==> config.mk <==
export PLATFORM = ihp-sg13g2
export DESIGN_NAME = lsu_axi_wr_arb
export DESIGN_NICKNAME = d
export VERILOG_FILES = /design/src/rtl/lsu_axi_wr_arb.sv
export SDC_FILE = /design/constraint.sdc
export NUM_CORES = 1
export LEC_CHECK = 0
export ABC_AREA = 1
export BUFFER_PORTS_ARGS = -buffer_cell sg13g2_buf_2
export CAP_MARGIN = 30
export CORE_UTILIZATION = 48
export DETAILED_ROUTE_END_ITERATION = 6
export GPL_ROUTABILITY_DRIVEN = 0
export MAX_ROUTING_LAYER = Metal4
export PLACE_DENSITY = 0.83
export SYNTH_ARGS = -nofsm -noshare
export SYNTH_HDL_FRONTEND = slang
export SYNTH_SLANG_ARGS = --single-unit
==> constraint.sdc <==
create_clock -name clk -period 3.3 [get_ports clk]
set_input_delay 0.33 -clock clk [delete_from_list [all_inputs] [get_ports clk]]
set_output_delay 0.33 -clock clk [all_outputs]
set_load 0.05 [all_outputs]
==> src/rtl/lsu_axi_wr_arb.sv <==
// rtl/lsu_axi_wr_arb.sv - round-robin arbiter sharing the LSU AXI write port between store requesters
//
// Grants one requester at a time and holds the grant from the address handshake to
// the last counted write-data beat. Every accepted request leaves a tag {requester,
// extra-response count} in an in-order FIFO, and write responses are steered to the
// requester that owns the oldest tag.
//
// Ports:
//   clk, rst                 clock, asynchronous active-high reset
//   req_aw*/req_awrdy        per-requester address request (fields packed per requester)
//   req_w*/req_wrdy          per-requester write data
//   req_bvld/req_brdy        per-requester response handshake
//   req_bresp, req_resp_oram_addr  response payload shared by all requesters
//   lsu_axi_aw*/axi_lsu_awrdy  address channel to the write interface
//   lsu_axi_w*/axi_lsu_wrdy    data channel to the write interface
//   axi_lsu_b*/lsu_axi_brdy    response channel from the write interface
//   arb_busy                 FSM active or responses still outstanding
//   err_wlast, err_orphan_b  sticky protocol error flags
module lsu_axi_wr_arb #(
  parameter int NREQ      = 2,
  parameter int OST_DEPTH = 4,
  parameter int RIDX_W    = 1
) (
  input  logic                 clk,
  input  logic                 rst,
  input  logic [NREQ-1:0]      req_awvld,
  input  logic [NREQ*10-1:0]   req_awaddr,
  input  logic [NREQ*8-1:0]    req_awlen,
  input  logic [NREQ*3-1:0]    req_awsize,
  input  logic [NREQ*2-1:0]    req_awburst,
  input  logic [NREQ*3-1:0]    req_awstr,
  input  logic [NREQ*8-1:0]    req_awnum,
  input  logic [NREQ*13-1:0]   req_oram_addr,
  output logic [NREQ-1:0]      req_awrdy,
  input  logic [NREQ-1:0]      req_wvld,
  input  logic [NREQ*64-1:0]   req_wdata,
  input  logic [NREQ*8-1:0]    req_wstrb,
  input  logic [NREQ-1:0]      req_wlast,
  output logic [NREQ-1:0]      req_wrdy,
  output logic [NREQ-1:0]      req_bvld,
  input  logic [NREQ-1:0]      req_brdy,
  output logic [1:0]           req_bresp,
  output logic [12:0]          req_resp_oram_addr,
  output logic                 lsu_axi_awvld,
  output logic [9:0]           lsu_axi_awaddr,
  output logic [7:0]           lsu_axi_awlen,
  output logic [2:0]           lsu_axi_awsize,
  output logic [1:0]           lsu_axi_awburst,
  output logic [2:0]           lsu_axi_awstr,
  output logic [7:0]           lsu_axi_awnum,
  output logic [12:0]          lsu_axi_oram_addr,
  input  logic                 axi_lsu_awrdy,
  output logic                 lsu_axi_wvld,
  output logic [63:0]          lsu_axi_wdata,
  output logic [7:0]           lsu_axi_wstrb,
  output logic                 lsu_axi_wlast,
  input  logic                 axi_lsu_wrdy,
  input  logic                 axi_lsu_bvld,
  input  logic [1:0]           axi_lsu_bresp,
  input  logic [12:0]          axi_lsu_resp_oram_addr,
  output logic                 lsu_axi_brdy,
  output logic                 arb_busy,
  output logic                 err_wlast,
  output logic                 err_orphan_b
);

  localparam int PTR_W = $clog2(OST_DEPTH);
  localparam int CNT_W = PTR_W + 1;

  typedef enum logic [1:0] {
    S_IDLE = 2'd0,
    S_ADDR = 2'd1,
    S_DATA = 2'd2
  } state_t;

  state_t            state_q, state_d;
  logic [RIDX_W-1:0] grant_q, grant_d;
  logic [RIDX_W-1:0] rr_ptr_q, rr_ptr_d;
  logic [RIDX_W-1:0] pick;
  logic [12:0]       beats_total_q, beats_total_d;
  logic [12:0]       beat_cnt_q, beat_cnt_d;
  logic              err_wlast_q, err_wlast_d;
  logic              err_orphan_q, err_orphan_d;

  logic [RIDX_W-1:0] tag_g_q [OST_DEPTH];
  logic [RIDX_W-1:0] tag_g_d [OST_DEPTH];
  logic [3:0]        tag_n_q [OST_DEPTH];
  logic [3:0]        tag_n_d [OST_DEPTH];
  logic [PTR_W-1:0]  wr_ptr_q, wr_ptr_d, rd_ptr_q, rd_ptr_d;
  logic [CNT_W-1:0]  count_q, count_d;
  logic              fifo_empty, fifo_full;
  logic              push, pop, dec;
  logic [RIDX_W-1:0] head_g;
  logic [3:0]        head_n;
  logic              final_beat;

  logic [9:0]  aw_addr_a  [NREQ];
  logic [7:0]  aw_len_a   [NREQ];
  logic [2:0]  aw_size_a  [NREQ];
  logic [1:0]  aw_burst_a [NREQ];
  logic [2:0]  aw_str_a   [NREQ];
  logic [7:0]  aw_num_a   [NREQ];
  logic [12:0] aw_oram_a  [NREQ];
  logic [63:0] w_data_a   [NREQ];
  logic [7:0]  w_strb_a   [NREQ];

  // Unpack the flat per-requester buses so the grant index can select whole fields.
  always_comb begin
    for (int i = 0; i < NREQ; i++) begin
      aw_addr_a[i]  = req_awaddr[i*10 +: 10];
      aw_len_a[i]   = req_awlen[i*8 +: 8];
      aw_size_a[i]  = req_awsize[i*3 +: 3];
      aw_burst_a[i] = req_awburst[i*2 +: 2];
      aw_str_a[i]   = req_awstr[i*3 +: 3];
      aw_num_a[i]   = req_awnum[i*8 +: 8];
      aw_oram_a[i]  = req_oram_addr[i*13 +: 13];
      w_data_a[i]   = req_wdata[i*64 +: 64];
      w_strb_a[i]   = req_wstrb[i*8 +: 8];
    end
  end

  // Circular priority search: scanning from the farthest offset down to rr_ptr
  // lets the closest requester at or after rr_ptr win.
  always_comb begin
    pick = rr_ptr_q;
    for (int k = NREQ - 1; k >= 0; k--) begin
      if (req_awvld[(int'(rr_ptr_q) + k) % NREQ]) begin
        pick = RIDX_W'((int'(rr_ptr_q) + k) % NREQ);
      end
    end
  end

  assign fifo_empty = (count_q == '0);
  assign fifo_full  = (count_q == CNT_W'(OST_DEPTH));
  assign head_g     = tag_g_q[rd_ptr_q];
  assign head_n     = tag_n_q[rd_ptr_q];
  assign final_beat = (beat_cnt_q == beats_total_q - 13'd1);

  always_comb begin
    state_d       = state_q;
    grant_d       = grant_q;
    rr_ptr_d      = rr_ptr_q;
    beats_total_d = beats_total_q;
    beat_cnt_d    = beat_cnt_q;
    err_wlast_d   = err_wlast_q;
    err_orphan_d  = err_orphan_q | (axi_lsu_bvld & fifo_empty);
    push          = 1'b0;
    pop           = 1'b0;
    dec           = 1'b0;

    req_awrdy          = '0;
    req_wrdy           = '0;
    req_bvld           = '0;
    lsu_axi_awvld      = 1'b0;
    lsu_axi_awaddr     = '0;
    lsu_axi_awlen      = '0;
    lsu_axi_awsize     = '0;
    lsu_axi_awburst    = '0;
    lsu_axi_awstr      = '0;
    lsu_axi_awnum      = '0;
    lsu_axi_oram_addr  = '0;
    lsu_axi_wvld       = 1'b0;
    lsu_axi_wdata      = '0;
    lsu_axi_wstrb      = '0;
    lsu_axi_wlast      = 1'b0;
    lsu_axi_brdy       = 1'b0;
    req_bresp          = axi_lsu_bresp;
    req_resp_oram_addr = axi_lsu_resp_oram_addr;

    case (state_q)
      S_IDLE: begin
        if ((|req_awvld) && !fifo_full) begin
          grant_d = pick;
          state_d = S_ADDR;
        end
      end
      S_ADDR: begin
        lsu_axi_awvld      = req_awvld[grant_q];
        lsu_axi_awaddr     = aw_addr_a[grant_q];
        lsu_axi_awlen      = aw_len_a[grant_q];
        lsu_axi_awsize     = aw_size_a[grant_q];
        lsu_axi_awburst    = aw_burst_a[grant_q];
        lsu_axi_awstr      = aw_str_a[grant_q];
        lsu_axi_awnum      = aw_num_a[grant_q];
        lsu_axi_oram_addr  = aw_oram_a[grant_q];
        req_awrdy[grant_q] = axi_lsu_awrdy;
        if (!req_awvld[grant_q]) begin
          // Requester withdrew before acceptance: nothing was promised downstream.
          state_d = S_IDLE;
        end else if (axi_lsu_awrdy) begin
          // One request carries awnum[3:0]+1 strided bursts of awlen+1 beats each.
          beats_total_d = (13'(aw_num_a[grant_q][3:0]) + 13'd1) * (13'(aw_len_a[grant_q]) + 13'd1);
          beat_cnt_d    = '0;
          push          = 1'b1;
          state_d       = S_DATA;
        end
      end
      S_DATA: begin
        lsu_axi_wvld      = req_wvld[grant_q];
        lsu_axi_wdata     = w_data_a[grant_q];
        lsu_axi_wstrb     = w_strb_a[grant_q];
        lsu_axi_wlast     = req_wlast[grant_q];
        req_wrdy[grant_q] = axi_lsu_wrdy;
        if (req_wvld[grant_q] && axi_lsu_wrdy) begin
          beat_cnt_d = beat_cnt_q + 13'd1;
          // The beat count alone ends the request; wlast is only cross-checked.
          if (final_beat != req_wlast[grant_q]) begin
            err_wlast_d = 1'b1;
          end
          if (final_beat) begin
            state_d  = S_IDLE;
            rr_ptr_d = (grant_q == RIDX_W'(NREQ - 1)) ? '0 : grant_q + RIDX_W'(1);
          end
        end
      end
      default: state_d = S_IDLE;
    endcase

    if (!fifo_empty) begin
      req_bvld[head_g] = axi_lsu_bvld;
      lsu_axi_brdy     = req_brdy[head_g];
      if (axi_lsu_bvld && req_brdy[head_g]) begin
        // Each strided burst returns its own response; the tag retires on the last.
        if (head_n == 4'd0) begin
          pop = 1'b1;
        end else begin
          dec = 1'b1;
        end
      end
    end
  end

  // A push never targets the head entry while it is being decremented: the grant
  // was only made with a free slot, so a non-empty FIFO has wr_ptr != rd_ptr.
  always_comb begin
    tag_g_d  = tag_g_q;
    tag_n_d  = tag_n_q;
    wr_ptr_d = wr_ptr_q;
    rd_ptr_d = rd_ptr_q;
    count_d  = count_q;
    if (push) begin
      tag_g_d[wr_ptr_q] = grant_q;
      tag_n_d[wr_ptr_q] = aw_num_a[grant_q][3:0];
      wr_ptr_d          = wr_ptr_q + PTR_W'(1);
    end
    if (dec) begin
      tag_n_d[rd_ptr_q] = head_n - 4'd1;
    end
    if (pop) begin
      rd_ptr_d = rd_ptr_q + PTR_W'(1);
    end
    case ({push, pop})
      2'b10:   count_d = count_q + CNT_W'(1);
      2'b01:   count_d = count_q - CNT_W'(1);
      default: count_d = count_q;
    endcase
  end

  always_ff @(posedge clk or posedge rst) begin
    if (rst) begin
      state_q       <= S_IDLE;
      grant_q       <= '0;
      rr_ptr_q      <= '0;
      beats_total_q <= '0;
      beat_cnt_q    <= '0;
      err_wlast_q   <= 1'b0;
      err_orphan_q  <= 1'b0;
      wr_ptr_q      <= '0;
      rd_ptr_q      <= '0;
      count_q       <= '0;
      for (int i = 0; i < OST_DEPTH; i++) begin
        tag_g_q[i] <= '0;
        tag_n_q[i] <= '0;
      end
    end else begin
      state_q       <= state_d;
      grant_q       <= grant_d;
      rr_ptr_q      <= rr_ptr_d;
      beats_total_q <= beats_total_d;
      beat_cnt_q    <= beat_cnt_d;
      err_wlast_q   <= err_wlast_d;
      err_orphan_q  <= err_orphan_d;
      wr_ptr_q      <= wr_ptr_d;
      rd_ptr_q      <= rd_ptr_d;
      count_q       <= count_d;
      tag_g_q       <= tag_g_d;
      tag_n_q       <= tag_n_d;
    end
  end

  assign arb_busy     = (state_q != S_IDLE) | ~fifo_empty;
  assign err_wlast    = err_wlast_q;
  assign err_orphan_b = err_orphan_q;

endmodule

# After elaboration in Yosys (flattened, before gate mapping)

Cells that the tools add are included.

Flip-flop bits (word level): 59
Latch bits: 0
Bits in writable memories: 0
Bits in read-only memories: 0
Input bits: 266
Output and inout port bits: 147
Logic and storage cells: 186
Memories kept: 0

Add/sub/neg operators: 11
Multiply operators: 1
Divide/modulo/power cells: 0
Magnitude comparators: 11
Eq/ne operators: 13
Shift operators: 0
Muxes and demuxes: 100
Bitwise gates (word level): 11
Reduce and logical (&&, ||, !) cells: 21

Operators by type and width:

| operator                                            | count |
|---|---|
| 2-to-1 mux 64 bit                                   | 4 |
| 2-to-1 mux 8 bit                                    | 12 |
| 2-to-1 mux 13 bit                                   | 7 |
| 2-to-1 mux 10 bit                                   | 4 |
| 2-to-1 mux 1 bit                                    | 34 |
| bitwise mux 16 bit                                  | 2 |
| 2-to-1 mux 16 bit                                   | 2 |
| one-hot mux 13 bit (2 select lines)                 | 1 |
| 2-to-1 mux 2 bit                                    | 12 |
| 2-to-1 mux 3 bit                                    | 8 |
| demux 4 bit (select 2 bit)                          | 2 |
| 2-to-1 mux 4 bit                                    | 4 |
| adder 13 x 1 -> 13 bit (second input constant)      | 1 |
| == test 13 bit                                      | 1 |
| multiplier 5 x 9 -> 13 bit                          | 1 |
| subtractor 13 x 1 -> 13 bit (second input constant) | 1 |
| != test 2 bit (second input constant)               | 5 |
| adder 8 x 1 -> 9 bit (second input constant)        | 1 |
| AND reduction 3 bit                                 | 3 |
| binary-select mux 4 bit (select 2 bit)              | 1 |
| AND reduction 4 bit                                 | 2 |
| logical AND 1 bit                                   | 7 |
| bitwise AND 2 bit                                   | 3 |
| >= comparator 3 bit (second input constant)         | 2 |
| other kinds (35)                                    | 48 |

# Depth between registers and ports, before layout

Gate-level depths: netlist of the first run.

Word-level depth: 11
Mapped depth: 32
Depth with buffers taken out: 30

# Least setup slack after synthesis of the first run

OpenSTA, ideal clock, no wires.

Path kind: input port to flip-flop
From: in req_awlen[0]
To: reg beats_total_q[9]
Library setup time: 119 ps
Arrival time: 2274 ps
Slack: 907 ps
Stages on the path: 20
Path through: inv_1 > o21ai_1 > buf_1 > nand2_2 > xnor2_1 > inv_1 > o21ai_1 > xor2_1 > xor2_1 > a21oi_1 > xnor2_1 > xor2_1 > nand2_1 > nor2b_2 > inv_1 > o21ai_1 > nand2_2 > a21oi_1 > nand3b_1 > nand2_2

Cells in the longest elaborated chain, start to end: 5

Ends and longest elaborated chain:

| item                                                | line | text |
|---|---|---|
| start: declaration                                  | 28   | `input logic [NREQ*8-1:0] req_awlen,` |
| 2-to-1 mux 8 bit (not written as such) (3 in a row) | 192  | `beats_total_d = (13'(aw_num_a[grant_q][3:0]) + 13'd1) * (13'(aw_len_a[grant_q]) + 13'd1);` |
| adder 8 x 1 -> 9 bit                                | 192  |  |
| multiplier 5 x 9 -> 13 bit                          | 192  |  |
| end signal: assignment                              | 279  | `beats_total_q <= beats_total_d;` |
| end: declaration                                    | 80   | `logic [12:0] beats_total_q, beats_total_d;` |

Every way passes these cells. The select of a mux whose other input is x is not followed.
A chain may end at the register's enable or synchronous reset.

# Final worst setup path of the first run

From: reg grant_q
To: reg beats_total_q[9]

Cells in the longest elaborated chain, start to end: 6
Elaborated cells between the ends (all ways): 13
Classes of those cells: 2 x add/sub; 1 x mul; 8 x mux; 1 x bitwise; 1 x reduce/logical

Ends and longest elaborated chain:

| item                                                         | line | text |
|---|---|---|
| start: declaration                                           | 77   | `logic [RIDX_W-1:0] grant_q, grant_d;` |
| start signal: assignment                                     | 277  | `grant_q <= grant_d;` |
| NOT 1 -> 2 bit (not written as such)                         | 192  |  |
| 2-to-1 mux 8 bit (not written as such) (3 in a row)          | 192  |  |
| adder 8 x 1 -> 9 bit or adder 4 x 1 -> 5 bit (tied branches) | 192  |  |
| multiplier 5 x 9 -> 13 bit                                   | 192  |  |

Several ways; a longest one is shown, not always the timed one. The select of a mux whose other input is x is not followed.

==> metrics.md, run 1 <==
| Metric | Value |
|---|---|
| Ys flop type | `dfrbpq_1` |
| Setup ws final | `0.358 ns` |
| Post-CTS Setup Bufs | `0` |
| RSZ-0062 raised after global routing | `no` |
| Worst setup SP type | `register` |
| Kind of path behind the tightest hold check | `primary input to register` |
| Syn. warnings | `1` |
| Actual slew at the worst max-slew pin | `0.417 ns` |
| Core area | `23400 sq um` |
| CP dominant cell by count | `nand2_2` |
| Failing checks | `fanout limit` |
| CP max FO | `8` |
| Ant. Diodes | `0` |
| Nets | `1758` |
| LEAKAGE | `0.580 uW` |
| Share of Yosys cell area claimed by the top area cell type | `0.250` |
| Pre-CTS setup slack | `between 0.3 and 0.4 ns` |
| Area leader, netlist | `dfrbpq_1` |
| Clock Skews | `0.0152 ns` |
| Starting DRT DRC Count | `roughly 500` |
| GRT Total Usage | `0.202` |
| Hold-fix buffers, CTS | `0` |
| Wire per inst | `between 20 and 30 microns` |
| Crit-path max cell delay | `0.22 ns` |
| I/O Pins | `413` |
| Htree depth | `4` |
| Final hold vios | `0` |
| Critical Path AT | `3.11 ns` |
| Critical path data required time | `3.47 ns` |
| N_taps | `0` |
| Die area | `roughly 36000 sq um` |
| Max VDD drop | `12.3 mV` |
| Vias in the first global route | `8199` |
| I/O Buffers | `382` |
| Fin crit share | `0.891` |
| DR vias | `8580` |
| Critical path class | `register to register` |
| Total wire length | `40200 microns` |
| Metal3 Wirelength | `18300 microns` |
| Post-Synthesis Cells | `approximately 1100` |
| Vias per Instance | `5.74` |
| Total grt overflow | `0` |
| Minimum clock period | `2.94 ns` |
| Sequence of cells on the critical path | `buf_1 -> buf_1 -> nand2_1 -> nand2_2 -> nand3_1 -> nand2_2 -> nand2_2 -> o21ai_1 -> xor2_1 -> xor2_1 -> a21oi_1 -> xnor2_1 -> xor2_1 -> nand2_1 -> nor2b_2 -> inv_1 -> o21ai_1 -> nand2_2 -> a21oi_1 -> nand3b_1 -> nand2_2` |
| Top-count cell post-synth | `inv_1` |
| DP Wirelength | `around 35000 microns` |
| Drt pass-1 iters | `5` |
| Worst-path clk slew | `~0.030 ns` |
| Root buffer cell | `buf_8` |
| Clock Latency Late Sink | `roughly 0.30 ns` |
| Post-Syn Area | `~12000 sq um` |
| Maximum buffer depth of the clock tree | `2` |
| Maximum number of pins on one net before global-route repair | `17` |
| Post-layout util | `0.674` |
| Clock sink total | `59` |
| Maxcap violations | `0` |
| Cts repair resizes | `0` |
| Max-fanout violation count | `1` |
| Syn nets | `1349` |
| Pins Over Slew Limit | `0` |
| Remaining antenna violation count | `0` |
| Num rows | `40` |
| Routed length on Metal4 | `2820 microns` |
| Total CTS buffers | `17` |
| Seq/Total Area, Yosys | `0.250` |
| First-pass GRT wire length | `58500 microns` |
| Die height | `190 microns` |
| Mean post-synth cell area | `10.7 sq um` |
| FMAX | `0.340 GHz` |
| Status | `complete, but fails checks` |
| Initial antenna violation count | `0` |
| Post-route setup TNS | `0 ns` |
| Top cells by count, synth | `inv_1, o21ai_1, a21oi_1` |
| Endpoint type of the worst setup path | `register` |
| Pwr/cell area | `464 nW/um^2` |
| Worst path slowest cell | `buf_1` |
| Final setup viols | `0` |
| Rel. slew slack | `0.834` |
| Drt drc | `0` |
| Unique masters post-synth | `34` |
| Initial Util | `0.494` |
| Die X | `190 microns` |
| WL Metal2 | `19100 microns` |
| Flop and latch count out of synthesis | `59` |
| Top cells by area, synth | `dfrbpq_1, o21ai_1, a21oi_1, inv_1, nand2_1` |
| Area grow syn2layout | `36.3%` |
| CTS tree | `built` |
| Share of post-route cells with drive strength above 1 | `0.297` |
==> through the flow <==
| stage | power, uW | hold WS, ns | std cells | cell area [sq um] |
|---|---|---|---|---|
| after global routing | 7790 | 0.177 | 1495 | 15800 |
| after CTS | 7260 | 0.178 | 1495 | 15800 |
| after global placement | 6130 | 0.271 | 1473 | 15000 |
| after detailed placement | 6230 | 0.275 | 1473 | 15000 |
| after floorplan | 5140 | 0.268 | 1083 | 11600 |
| final | 7310 | 0.202 | 1495 | 15800 |
==> registers in the layout, summed over array words and instances, names as in the netlist <==
name	cells
wr_ptr_q	2
beat_cnt_q	13
beats_total_q	13
tag_n_q	16
rd_ptr_q	2
rr_ptr_q	1
grant_q	1
count_q	3
err_wlast	1
err_orphan_b	1
state_q	2
tag_g_q	4
==> layer usage <==
layer	track usage	vias up	share of wire
Metal1	-	4290	-
Metal2	0.354	3895	0.48
Metal3	0.236	395	0.45
Metal4	0.00507	0	0.070
Metal5	-	-	0
==> critical path: cells and delay by family (launching register included) <==
family          cells  cell delay (ns)
xor+xnor            4             0.67
simple gates       10             1.00
buf+inv             3             0.43
flops               1             0.21
compound gates      4             0.50
==> final timing paths <==
check | cells after the start | slack (ns) | endpoint | from
hold reg to reg | 1 | 0.28 | err_orphan_b | err_orphan_b
hold / removal | 2 | 0.20 | state_q[0] | axi_lsu_awrdy
setup reg to reg | 21 | 0.36 | beats_total_q[9] | grant_q
setup / recovery | 21 | 0.36 | beats_total_q[9] | grant_q
max in group asynchronous | 4 | 2.42 | beats_total_q[11] | rst
min in group asynchronous | 2 | 0.32 | tag_n_q[2] | rst
==> power by group <==
part | total, uW | switching (uW) | internal [uW]
logic | 4810 | 3190 | 1620
registers | 1490 | 139 | 1350
clock network | 1000 | 274 | 729
total | 7310 | 3610 | 3700
==> placed cells by master, fill, tap and decap left out <==
cell and n:
xor2_1 21, nor2_1 100, nor2_2 7, buf_8 1
nand3_1 33, o21ai_1 155, and2_1 11, buf_1 76
a21o_1 4, a21oi_1 143, a22oi_1 20, nand3b_1 3
nor2b_2 2, inv_4 1, buf_2 382, nand2_2 26
a221oi_1 2, buf_16 16, nor2b_1 15, nand4_1 1
nand2b_1 14, dfrbpq_1 59, nor4_1 3, inv_1 212
or2_1 2, nor3_1 24, inv_2 6, xnor2_1 44
or4_1 1, mux2_1 1, nand2_1 107, nand2b_2 2
a21oi_2 1
==> final cells by class <==
class                      instances  area, sq um
multi-input combinational        742         6890
sequential                        59         2890
timing repair buffer             458         4020
clock inverter                     5         27.2
inverter                         214         1180
fill                            1261         7620
clock buffer                      17          749
==> cell families (layout without fill, tap and decap cells) <==
group / after synthesis / count (layout) / share of synthesized area
AND/OR/NAND/NOR: 351 / 351 / 0.252
AO/OA/AOI/OAI: 325 / 325 / 0.261
buffers and inverters: 282 / 694 / 0.154
XOR/XNOR: 65 / 65 / 0.0817
flip-flops: 59 / 59 / 0.250
multiplexers: 1 / 1 / 0.00157
Power figures use the tool's default switching activity.
==> inputs of run 2 (changes only) <==
--- a/config.mk
+++ b/config.mk
@@ -9,9 +9,9 @@
 export BUFFER_PORTS_ARGS = -buffer_cell sg13g2_buf_2
 export CAP_MARGIN = 30
-export CORE_UTILIZATION = 48
+export CORE_UTILIZATION = 43
 export DETAILED_ROUTE_END_ITERATION = 6
 export GPL_ROUTABILITY_DRIVEN = 0
 export MAX_ROUTING_LAYER = Metal4
-export PLACE_DENSITY = 0.83
+export PLACE_DENSITY = 0.79
 export SYNTH_ARGS = -nofsm -noshare
 export SYNTH_HDL_FRONTEND = slang
==> constraint.sdc (replaced) <==
create_clock -name clk -period 2.5 [get_ports clk]
set_input_delay 0.5 -clock clk [delete_from_list [all_inputs] [get_ports clk]]
set_output_delay 0.5 -clock clk [all_outputs]
set_load 0.05 [all_outputs]
==> run 2 against run 1 <==
  * The flow finishes with violations (fanout limit, setup timing)
  * Register-to-register slack lost 0.42 ns
  * Clock-buffer cell count is the same
  * Power grew 46%
  * Worst setup slack lost 0.42 ns
  * Via count grew 3.8%
  * First-iteration DRC count shrank 3.8%
  * Cell area grew 7.2%
  * Flip-flop and latch count is the same
  * Critical endpoint unchanged
==> metrics.md, run 2 (synthesis gave the netlist of run 1 again) <==
| Metric | Value |
|---|---|
| Drt drc | `0` |
| Launching point of the worst reg2reg path | `grant_q` |
| Actual slew at the worst max-slew pin | `roughly 0.29 ns` |
| Maximum number of pins on one net before global-route repair | `17` |
| Footprint of the multi-input gates | `7000 sq um` |
| Endpoint type of the worst setup path | `register` |
| Total CTS buffers | `17` |
| Final non-filler cell total | `between 1500 and 2000` |
| FMAX | `0.390 GHz` |
| Num rows | `42` |
| Worst setup SP type | `register` |
| Nets | `1892` |
| Wire per inst | `25.2 microns` |
| CP max FO | `7` |
| DR vias | `8908` |
| Vias in the first global route | `8587` |
| Setup ws final | `-0.0662 ns` |
| Largest reg by FF count | `tag_n_q` |
| Max FFs per register | `16` |
| Total design power | `~11000 uW` |
| Crit-path max cell delay | `0.24 ns` |
| Remaining antenna violation count | `0` |
| Top flop regs | `tag_n_q: 16 flops, beat_cnt_q: 13 flops, beats_total_q: 13 flops` |
| N_taps | `0` |
| Final setup viols | `3` |
| Initial antenna violation count | `0` |
| I/O Buffers | `382` |
| Share of post-route cells with drive strength above 1 | `0.298` |
| Starting DRT DRC Count | `475` |
| Dpl cells | `1584` |
| Commonest non-fill, non-tap cell in the layout | `buf_2` |
| Max VDD drop | `17.0 mV` |
| Critical path data required time | `2.67 ns` |
| Family with the most delay on the worst path | `XOR/XNOR gates` |
| Drt pass-1 iters | `4` |
| First-pass GRT wire length | `59800 microns` |
| Worst R2R End | `beats_total_q[9]` |
| Clock Skews | `about 0.012 ns` |
| Rel. slew slack | `0.883` |
| Initial Util | `0.446` |
| Core area | `25900 sq um` |
| Root buffer cell | `buf_8` |
| Total grt overflow | `0` |
| Worst path slowest cell | `dfrbpq_2` |
| Register area | `2890 sq um` |
| Die X | `a little under 200 microns` |
| Layout fillers | `~1400` |
| CTS tree | `built` |
| Worst Hold Slack | `0.282 ns` |
| Critical path endpoint | `beats_total_q[9]` |
| Clock Latency Late Sink | `0.29 ns` |
| Critical path class | `register to register` |
| Hold-fix buffers, CTS | `0` |
| Sequence of cells on the critical path | `buf_8 -> o21ai_1 -> nand2_2 -> xnor2_1 -> buf_2 -> buf_1 -> nand2_1 -> o21ai_1 -> xnor2_1 -> xnor2_1 -> xor2_1 -> xnor2_1 -> xor2_1 -> nor2_2 -> nor2b_2 -> inv_2 -> o21ai_1 -> nand2_2 -> a21oi_2 -> nand3b_1 -> nand2_2` |
| Kind of path behind the tightest hold check | `register to register` |
| RSZ-0062 raised after global routing | `yes` |
| Area grow syn2layout | `46.1%` |
| Number of buffers and inverters on the critical path | `4` |
| Die height | `around 200 microns` |
| LEAKAGE | `roughly 0.67 uW` |
| Worst-path clk slew | `0.03 ns` |
| Critical Path Start | `grant_q` |
| Max-fanout violation count | `1` |
| Failing checks | `fanout limit, setup timing` |
| Pins Over Slew Limit | `0` |
| Ant. Diodes | `0` |
| R2r setup slk | `-0.07 ns` |
| DP Wirelength | `36000 microns` |
| Maximum buffer depth of the clock tree | `2` |
| Minimum clock period | `2.57 ns` |
| Pwr/cell area | `633 nW/um^2` |
| Status | `complete, but fails checks` |
| Stages on worst setup path | `21` |
| R2R depth | `21` |
| GRT Total Usage | `0.186` |
| CP dominant cell by count | `xnor2_1` |
| Fin crit share | `1.03` |
| I/O Pins | `slightly above 400` |
| Post-route setup TNS | `-0.169 ns` |
| Critical Path AT | `about 2.7 ns` |
| Maxcap violations | `0` |
| Clock sink total | `59` |
| Htree depth | `4` |
| Highest-count cells in the layout ignoring fill and taps | `buf_2, inv_1, buf_1, o21ai_1, a21oi_1` |
| Vias per Instance | `5.47` |
| Final hold vios | `0` |
| Die area | `39600 sq um` |
| Total wire length | `between 40000 and 50000 microns` |
[run 2: cell count changes in the layout (fill, tap and decap cells not counted), moves of 2 or more]
| cell | delta |
|---|---|
| buf_1 | +121 |
| buf_2 | +12 |
| nand2_1 | -11 |
| nand2_2 | +11 |
| nor2_1 | -8 |
| nor2_2 | +8 |
| a21oi_1 | -3 |
| a21oi_2 | +3 |
| inv_1 | -2 |
| inv_2 | +2 |
[run 2: cell type report]
class                   count  share of cell area
clock buffers              17              0.0444
multi-input cells         742               0.415
repair buffers            592               0.298
inverters                 214              0.0702
flip-flops and latches     59               0.171
clock inverters             5             0.00161
[run 2: worst reg2reg max path: cells and delay by family (launching register included)]
family,cells,stage delay [ns]
AOI/OAI and AO/OA,4,0.46
and+or+nand+nor,7,0.59
buffers and inverters,4,0.34
xor gates and xnor gates,6,0.83
DFF,1,0.24
[run 2: worst min-delay path by stage]
stage | cells past startpoint | to | start
6_report | 1 | err_orphan_b | err_orphan_b
5_1_grt | 1 | err_orphan_b | err_orphan_b
4_1_cts | 1 | err_orphan_b | err_orphan_b
3_5_place_dp | 1 | err_orphan_b | err_orphan_b
3_3_place_gp | 1 | err_orphan_b | err_orphan_b
2_1_floorplan | 2 | tag_g_q[1] | tag_g_q[1]
[run 2: through the flow]
stage / worst slack [ns] / cell area (sq um) / util
after CTS: -0.0151 / 16700 / 0.644
after detailed placement: -0.279 / 15800 / 0.610
after global placement: -0.126 / 15800 / 0.610
after floorplan: -0.0487 / 11600 / -
final: -0.0662 / 16900 / 0.651
after global routing: -0.302 / 16900 / 0.651
[run 2: layer usage]
metal / vias up / track usage / routed length, microns
Metal5: - / - / 0
Metal1: 4561 / - / -
Metal4: 0 / 0.00213 / 2090
Metal2: 4041 / 0.330 / 20600
Metal3: 306 / 0.217 / 18300
[run 2: timing repair]
| item | in CTS | in global routing |
|---|---|---|
| hold endpoints to repair | 0 | 0 |
| resized for setup | 6 | 31 |
| pin swaps | 15 | 32 |
| endpoints found under the setup margin | 11 | 13 |
| setup buffers | 12 | 12 |
[run 2: power breakdown]
| group | switching, uW | internal [uW] | total [uW] |
|---|---|---|---|
| sequential | 182 | 1790 | 1970 |
| combinational | 4570 | 2830 | 7410 |
| clock | 343 | 961 | 1300 |
| total | 5100 | 5580 | 10700 |
